<file path="config.mk">
export PLATFORM = asap7
export DESIGN_NAME = uart_rx_parity
export DESIGN_NICKNAME = d
export VERILOG_FILES = /design/src/rtl/uart_pkg.sv /design/src/rtl/rx_fifo.sv /design/src/rtl/uart_rx_parity.sv
export SDC_FILE = /design/constraint.sdc
export NUM_CORES = 1
export LEC_CHECK = 0
export BUFFER_PORTS_ARGS = -buffer_cell BUFx2_ASAP7_75t_R
export CAP_MARGIN = 25
export CORE_UTILIZATION = 60
export CORNER = TC
export CTS_CLUSTER_DIAMETER = 5
export DETAILED_ROUTE_END_ITERATION = 12
export PLACE_DENSITY = 0.77
export SLEW_MARGIN = 20
export SYNTH_ARGS = -nofsm -noshare
export SYNTH_HDL_FRONTEND = slang
export SYNTH_HIERARCHICAL = 1
export SYNTH_MINIMUM_KEEP_SIZE = 0
export SYNTH_SLANG_ARGS = --single-unit
</file>
<file path="constraint.sdc">
# times in ps, capacitances in fF
create_clock -name clk -period 544 [get_ports clk]
set_input_delay 27.2 -clock clk [delete_from_list [all_inputs] [get_ports clk]]
set_output_delay 27.2 -clock clk [all_outputs]
set_load 2 [all_outputs]
</file>
<file path="src/rtl/uart_pkg.sv">
// Shared definitions for the UART receiver: FSM encoding and default parameters.
package uart_pkg;

    typedef enum logic [2:0] {
        IDLE   = 3'd0,
        START  = 3'd1,
        DATA   = 3'd2,
        PARITY = 3'd3,
        STOP   = 3'd4
    } rx_state_t;

    localparam int DEF_DBIT       = 8;
    localparam int DEF_SB_TICK    = 16;
    localparam int DEF_DVSR       = 163;
    localparam int DEF_PARITY_ODD = 0;
    localparam int DEF_FIFO_W     = 2;

endpackage

</file>
<file path="src/rtl/rx_fifo.sv">
// First-word-fall-through receive FIFO with registered full/empty flags.
module rx_fifo #(
    parameter int W  = 9,
    parameter int FW = 2
) (
    input  logic         clk,
    input  logic         reset,
    input  logic         wr,
    input  logic         rd,
    input  logic [W-1:0] w_data,
    output logic [W-1:0] r_data,
    output logic         empty,
    output logic         full
);

    localparam int DEPTH = 2 ** FW;

    logic [W-1:0]  mem [DEPTH];
    logic [FW-1:0] w_ptr, r_ptr;
    logic          wr_en, rd_en;

    // A write while full only proceeds when a read frees a slot in the same cycle.
    assign wr_en  = wr & (~full | rd);
    assign rd_en  = rd & ~empty;
    assign r_data = mem[r_ptr];

    // Storage array, cleared on reset so the head is never X.
    always_ff @(posedge clk or posedge reset) begin
        if (reset) begin
            for (int unsigned i = 0; i < DEPTH; i++) begin
                mem[i] <= '0;
            end
        end else if (wr_en) begin
            mem[w_ptr] <= w_data;
        end
    end

    // Pointer and flag update; simultaneous read and write leave the count unchanged.
    always_ff @(posedge clk or posedge reset) begin
        if (reset) begin
            w_ptr <= '0;
            r_ptr <= '0;
            empty <= 1'b1;
            full  <= 1'b0;
        end else begin
            case ({wr_en, rd_en})
                2'b01: begin
                    r_ptr <= r_ptr + FW'(1);
                    full  <= 1'b0;
                    empty <= (r_ptr + FW'(1)) == w_ptr;
                end
                2'b10: begin
                    w_ptr <= w_ptr + FW'(1);
                    empty <= 1'b0;
                    full  <= (w_ptr + FW'(1)) == r_ptr;
                end
                2'b11: begin
                    w_ptr <= w_ptr + FW'(1);
                    r_ptr <= r_ptr + FW'(1);
                end
                default: ;
            endcase
        end
    end

endmodule

</file>
<file path="src/rtl/uart_rx_parity.sv">
// UART receiver with parity check, 16x oversampling and a receive FIFO.
module uart_rx_parity
    import uart_pkg::*;
#(
    parameter int DBIT       = DEF_DBIT,
    parameter int SB_TICK    = DEF_SB_TICK,
    parameter int DVSR       = DEF_DVSR,
    parameter int PARITY_ODD = DEF_PARITY_ODD,
    parameter int FIFO_W     = DEF_FIFO_W
) (
    input  logic            clk,
    input  logic            reset,
    input  logic            rx,
    input  logic            rd_uart,
    input  logic            clr_err,
    output logic [DBIT-1:0] r_data,
    output logic            error,
    output logic            rx_empty,
    output logic            rx_full,
    output logic            frame_err,
    output logic            overrun
);

    localparam int CW = (DVSR > 1) ? $clog2(DVSR) : 1;
    localparam int SW = (SB_TICK > 16) ? $clog2(SB_TICK) : 4;
    localparam int NW = (DBIT > 1) ? $clog2(DBIT) : 1;

    rx_state_t       state, state_n;
    logic [SW-1:0]   s, s_n;
    logic [NW-1:0]   n, n_n;
    logic [DBIT-1:0] b, b_n;
    logic            perr, perr_n;
    logic            rx_s1, rx_sync;
    logic [CW-1:0]   cnt;
    logic            tick;
    logic            push, frame_set, overrun_set;

    // Two-flop synchronizer for the asynchronous serial line, idle high.
    always_ff @(posedge clk or posedge reset) begin
        if (reset) begin
            rx_s1   <= 1'b1;
            rx_sync <= 1'b1;
        end else begin
            rx_s1   <= rx;
            rx_sync <= rx_s1;
        end
    end

    // Free-running mod-DVSR counter producing the 16x oversampling tick.
    always_ff @(posedge clk or posedge reset) begin
        if (reset) begin
            cnt <= '0;
        end else if (tick) begin
            cnt <= '0;
        end else begin
            cnt <= cnt + CW'(1);
        end
    end

    assign tick = (cnt == CW'(DVSR - 1));

    // Receiver FSM and datapath registers.
    always_ff @(posedge clk or posedge reset) begin
        if (reset) begin
            state <= IDLE;
            s     <= '0;
            n     <= '0;
            b     <= '0;
            perr  <= 1'b0;
        end else begin
            state <= state_n;
            s     <= s_n;
            n     <= n_n;
            b     <= b_n;
            perr  <= perr_n;
        end
    end

    // Next-state logic; push and frame_set are single-cycle strobes at the stop sample.
    always_comb begin
        state_n   = state;
        s_n       = s;
        n_n       = n;
        b_n       = b;
        perr_n    = perr;
        push      = 1'b0;
        frame_set = 1'b0;
        case (state)
            IDLE: begin
                if (!rx_sync) begin
                    state_n = START;
                    s_n     = '0;
                end
            end
            START: begin
                if (tick) begin
                    if (s == SW'(7)) begin
                        if (!rx_sync) begin
                            state_n = DATA;
                            s_n     = '0;
                            n_n     = '0;
                        end else begin
                            state_n = IDLE;
                        end
                    end else begin
                        s_n = s + SW'(1);
                    end
                end
            end
            DATA: begin
                if (tick) begin
                    if (s == SW'(15)) begin
                        s_n = '0;
                        b_n = {rx_sync, b[DBIT-1:1]};
                        if (n == NW'(DBIT - 1)) begin
                            state_n = PARITY;
                        end else begin
                            n_n = n + NW'(1);
                        end
                    end else begin
                        s_n = s + SW'(1);
                    end
                end
            end
            PARITY: begin
                if (tick) begin
                    if (s == SW'(15)) begin
                        perr_n  = ((^b) ^ rx_sync) != (PARITY_ODD != 0);
                        s_n     = '0;
                        state_n = STOP;
                    end else begin
                        s_n = s + SW'(1);
                    end
                end
            end
            STOP: begin
                if (tick) begin
                    if (s == SW'(SB_TICK - 1)) begin
                        state_n = IDLE;
                        if (rx_sync) begin
                            push = 1'b1;
                        end else begin
                            frame_set = 1'b1;
                        end
                    end else begin
                        s_n = s + SW'(1);
                    end
                end
            end
            default: state_n = IDLE;
        endcase
    end

    assign overrun_set = push & rx_full & ~rd_uart;

    // Sticky error flags; a new set event wins over clr_err.
    always_ff @(posedge clk or posedge reset) begin
        if (reset) begin
            frame_err <= 1'b0;
            overrun   <= 1'b0;
        end else begin
            if (frame_set)    frame_err <= 1'b1;
            else if (clr_err) frame_err <= 1'b0;
            if (overrun_set)  overrun   <= 1'b1;
            else if (clr_err) overrun   <= 1'b0;
        end
    end

    rx_fifo #(
        .W  (DBIT + 1),
        .FW (FIFO_W)
    ) u_fifo (
        .clk    (clk),
        .reset  (reset),
        .wr     (push),
        .rd     (rd_uart),
        .w_data ({perr, b}),
        .r_data ({error, r_data}),
        .empty  (rx_empty),
        .full   (rx_full)
    );

endmodule

</file>
== Yosys cells after proc, flatten, opt, wreduce, memory -nomap -nowiden ==
Cells that the tools add are included.

* Register bits: 73
* Logic and storage cells: 127

* Bitwise gates (word level): 11
* Equality and inequality tests: 27
* Reductions and logical operators: 16
* $lt $le $gt $ge: 3
* $add $sub $neg: 5
* Multiplexer cells: 47

{| class="wikitable"
|+ Operators with widths
! operator !! count
|-
| 3-bit 2-to-1 mux || 16
|-
| 36-bit bitwise mux || 1
|-
| 4-bit 2-to-1 mux || 7
|-
| 9-bit 2-to-1 mux || 3
|-
| 2-bit != test (second input constant) || 13
|-
| 9-bit binary-select mux with 2-bit select || 1
|-
| 9-bit demux with 2-bit select || 1
|-
| 4-bit case mux with 4 select lines || 1
|-
| 3-bit case mux with 5 select lines || 1
|-
| 1-bit 2-to-1 mux || 11
|-
| 10-bit AND reduction || 1
|-
| 8-bit by 1-bit adder with 8-bit output (second input constant) || 1
|-
| 8-bit equality test (second input constant) || 1
|-
| 8-bit 2-to-1 mux || 1
|-
| 2-bit nonzero test || 4
|-
| 8-bit parity || 1
|-
| 7-bit AND reduction || 1
|-
| 3-bit by 2-bit equality test with 1-bit output (second input constant) || 2
|-
| 3-bit equality test (second input constant) || 2
|-
| 3-bit greater-or-equal comparator (second input constant) || 2
|-
| 2-bit NOT with 3-bit output || 2
|-
| 3-bit case mux with 2 select lines || 1
|-
| 3-bit AND reduction || 2
|-
| 2-bit OR reduction || 3
|-
| other kinds (21) || 30
|}

== Logic depth before layout (Yosys ltp) ==
* Word-level depth: 7
* Depth in mapped cells: 10
* Mapped depth without buffers: 8

== Cells and area by module ==
The synthesis kept the hierarchy.

{| class="wikitable"
|+ By module, submodules not included
! module !! area each (um^2) !! instances !! cells an instance
|-
| rx_fifo || 32.980 || 1 || 224
|-
| uart_rx_parity || 25.807 || 1 || 183
|}

== Worst setup path before layout ==
No wires, ideal clock.

* Path type: register to register
* Start: register cnt[1]
* End: register u_fifo/mem[26] (netlist name)
* Library setup time: 18.8 ps
* Stages on the path, launching flop included: 11
* Setup slack: 163.6 ps
* Period minus slack after synthesis: 380.4 ps
* Arrival time: 361.6 ps
* Cell sequence: DFFASRHQNx1 -> OR2x2 -> OR5x2 -> NOR2x2 -> AND3x4 -> OAI21x1 -> OR3x1 -> BUFx6f -> BUFx12f -> NAND2x2 -> OA21x2

* Cells in the longest elaborated chain, start to end: 4

{| class="wikitable"
|+ Ends and longest elaborated chain
! item !! RTL line !! text
|-
| start: declaration || uart_rx_parity.sv:34 || <nowiki>logic [CW-1:0] cnt;</nowiki>
|-
| start signal: assignment || uart_rx_parity.sv:56 || <nowiki>cnt <= cnt + CW'(1);</nowiki>
|-
| 8-bit equality test || uart_rx_parity.sv:60 || <nowiki>assign tick = (cnt == CW'(DVSR - 1));</nowiki>
|-
| 1-bit 2-to-1 mux || uart_rx_parity.sv:137 || <nowiki>if (tick) begin</nowiki>
|-
| 1-bit 2-to-1 mux || uart_rx_parity.sv:88 || <nowiki>case (state)</nowiki>
|-
| via push || uart_rx_parity.sv:36 || <nowiki>logic push, frame_set, overrun_set;</nowiki>
|-
| 1-bit AND || rx_fifo.sv:23 || <nowiki>assign wr_en = wr & (~full | rd);</nowiki>
|-
| end signal: indexed assignment || rx_fifo.sv:34 || <nowiki>mem[w_ptr] <= w_data;</nowiki>
|-
| end: declaration || rx_fifo.sv:18 || <nowiki>logic [W-1:0] mem [DEPTH];</nowiki>
|}

The timed path passes the listed nets, and every way through them passes these cells.
A chain may end at the register's enable or synchronous reset.

== Final worst setup path ==
* Start: register cnt[1]
* End: register u_fifo/mem[32] (netlist name)

Same word-level chain as after synthesis.

==> flow_summary.json <==
{
  "ir_drop_v": 0.00190,
  "max_cap_viol_count": 0,
  "rows": 36,
  "place.gp.congestion": 0.516,
  "rsz0062_at_grt": "false",
  "grt_max_degree": 43,
  "critPathMaxStageDelay_ps": 95,
  "io_pins": 18,
  "dieArea_um2": 142,
  "crit_path_top_delay_cell": "OR3x1",
  "overflow": 0,
  "cts_inserted_buffers": 9,
  "grt_first_pass_wirelength_mm": 1.50,
  "final.period_utilization_pct": 85.5,
  "switching_power_uw": 118,
  "insertion_delay_ps": 65,
  "hp-class": "primary input to flip-flop",
  "cp_max_fo": 18,
  "final_nets": 502,
  "grt_pass1_vias": 3268,
  "drt-total-wl_um": 894,
  "ys_warn_count": 33,
  "cts-root-buf": "BUFx2",
  "io_buffers": 17,
  "worst_pin_slew_ps": 174,
  "clock_skew_ps": 7.16,
  "start_kind": "flip-flop",
  "cts.clk_slew.worst_paths_ps": 39,
  "setup_tns_ps": 0,
  "syn_to_final_growth_pct": 10.7,
  "final_cell_area_um2": 65.1,
  "synth_cells": 407,
  "fin_crit_ps": 465,
  "die_y_um": 11.9,
  "mostFrequentLayoutCells": "DFFASRHQNx1, TIEHIx1, INVx1, NAND2x1, OA21x2",
  "timing.rr.start": "cnt[1]",
  "setup_viol": 0,
  "async_reset_ff_share_pct": 100,
  "cts_htree_levels": 3,
  "detail_route.wl_per_cell_um": 1.56,
  "crit_start": "cnt[1]",
  "multi_input_area_um2": 26.2,
  "core_um2": 95.5,
  "p_per_area_nw_per_um2": 5080,
  "min_from": "rx",
  "ant_nets": 0,
  "cp.arrival_ps": 511,
  "ys_types": 38,
  "avgSynthCellArea_um2": 0.144,
  "cp_cell_sequence": "OR2x2 -> OR5x2 -> NOR2x2 -> AND3x4 -> OAI21x1 -> OR3x1 -> NAND2x1 -> OA21x2",
  "p_comb_share_pct": 33.0,
  "cp_top_family": "simple AND/OR/NAND/NOR gates",
  "numClockSinks": 73,
  "postCtsSetupRepairBufs": 0,
  "yosysSeqAreaShare_pct": 47.1,
  "syn_area_um2": 58.8,
  "final_layout_size_suffix_gt1_share_pct": 29.5,
  "path_buf_inv": 0,
  "dr.first_iter.drc_count": 64,
  "hold_viol": 0,
  "drc_errors": 0,
  "postPlaceCellArea_um2": 63.1,
  "cts_tree": "done",
  "status": "complete, no violations",
  "p_leak_nw": 52.5,
  "grt_usage_pct": 8.32,
  "seq_area_um2": 27.7,
  "relSlewSlack_pct": 45.8,
  "vias_per_cell": 6.53,
  "num_vias": 3749,
  "firstDrtPassIters": 3,
  "ys.flop_type": "DFFASRHQNx1",
  "hpwl_um": 653,
  "diodes": 0,
  "n_fill_cell": 506,
  "crit_type": "flip-flop to flip-flop",
  "p_clk_share_pct": 28.3,
  "endpoint_kind": "flip-flop",
  "p_int_uw": 213,
  "required_ps": 590,
  "cts_buffer_depth": 2,
  "power.total_uw": 331,
  "fmax_ghz": 2.15,
  "power_frac_seq_pct": 38.7,
  "start_util_pct": 61.5,
  "die_w_um": 11.9,
  "slew_violations": 0,
  "swShare_pct": 35.6,
  "ys_ff_latch": 73
}
==> area by class of cell <==
class                      count  share of cell area (%)
tie                           73                    4.91
clock buffer                  12                    1.81
multi-input combinational    258                    40.3
timing repair buffer          27                    3.09
tap                           72                    3.23
inverter                      55                    3.70
clock inverter                 4                   0.470
sequential                    73                    42.5
==> worst min-delay path: stages <==
cell and delay (ps):
BUFx2 15, BUFx2 17, BUFx2 17, BUFx2 17
==> cell usage after synthesis (2+ instances only) <==
cell type | n | area [um2]
OR4x1 | 2 | 0.204
INVx1 | 55 | 2.41
AND2x2 | 16 | 1.40
NAND2x2 | 3 | 0.437
AND4x1 | 4 | 0.408
XNOR2x2 | 13 | 2.08
TIEHIx1 | 2 | 0.0875
BUFx12f | 3 | 0.787
BUFx2 | 7 | 0.510
AND3x1 | 10 | 0.875
AO32x1 | 3 | 0.350
NAND2x1 | 53 | 4.64
AO21x1 | 40 | 3.50
OAI21x1 | 5 | 0.583
XOR2x2 | 5 | 0.802
BUFx3 | 3 | 0.262
DFFASRHQNx1 | 73 | 27.7
OA21x2 | 48 | 4.90
BUFx6f | 5 | 0.729
OR3x1 | 10 | 0.875
OR2x2 | 3 | 0.262
AOI21x1 | 2 | 0.233
OA211x2 | 11 | 1.28
NOR2x1 | 17 | 1.49
==> path summary, 6_finish.rpt <==
kind / to / slack (ps) / cells after the start
max: u_fifo/mem[32] / 79 / 8
min: rx_s1 / 6 / 4
max reg2reg: u_fifo/mem[32] / 79 / 8
min reg2reg: rx_sync / 47 / 1
max in group asynchronous: u_fifo/empty / 473 / 4
min in group asynchronous: s[1] / 7 / 4
==> power by group through the flow <==
stage	registers (mW)	clock network, mW	logic, mW
finish	0.128	0.0936	0.109
global placement	0.132	0	0.108
CTS	0.128	0.0943	0.110
floorplan	0.130	0	0.0927
global route	0.128	0.0988	0.115
detailed placement	0.133	0	0.110
==> metrics by stage <==
| step | utilization [%] | hold slack (ps) | instances | setup slack (ps) |
|---|---|---|---|---|
| after global routing | 68.1 | 1.47 | 574 | 63.3 |
| after detailed placement | 66.0 | 32.9 | 551 | 88.3 |
| final | 68.1 | 6.26 | 574 | 79.0 |
| after floorplan | - | 16.8 | 478 | 164 |
| after global placement | 66.0 | 32.8 | 551 | 94.2 |
| after CTS | 68.1 | 3.81 | 574 | 80.8 |
==> flip-flops by register name, indices dropped and copies added (netlist names) <==
name          count
overrun           1
u_fifo/empty      1
s                 4
u_fifo/r_ptr      2
b                 8
n                 3
u_fifo/w_ptr      2
rx_s1             1
perr              1
u_fifo/full       1
state             3
frame_err         1
rx_sync           1
cnt               8
u_fifo/mem       36
==> what timing repair did <==
item                      4_1_cts  5_1_grt
hold endpoints to repair       37        0
gates resized for setup         0        0
hold buffers                    7        0
==> metal layers <==
metal	wire length, um	global-route usage (%)	up-vias
M1	-	-	1435
M2	338	19.0	2100
M3	472	17.6	198
M4	69	1.56	16
M5	14	2.55	0
M6	0	0	0
M7	0	0	-
==> logic make-up (layout without fill, tap and decap cells) <==
logic type / after synthesis / in the layout / share of synthesized area (%)
other: 2 / 73 / 0.149
buffers and inverters: 74 / 98 / 8.18
AO/OA/AOI/OAI: 116 / 116 / 20.1
XOR/XNOR: 18 / 18 / 4.91
flip-flops: 73 / 73 / 47.1
AND/OR/NAND/NOR: 124 / 124 / 19.5
No activity file was read; power rests on OpenSTA's default activity.
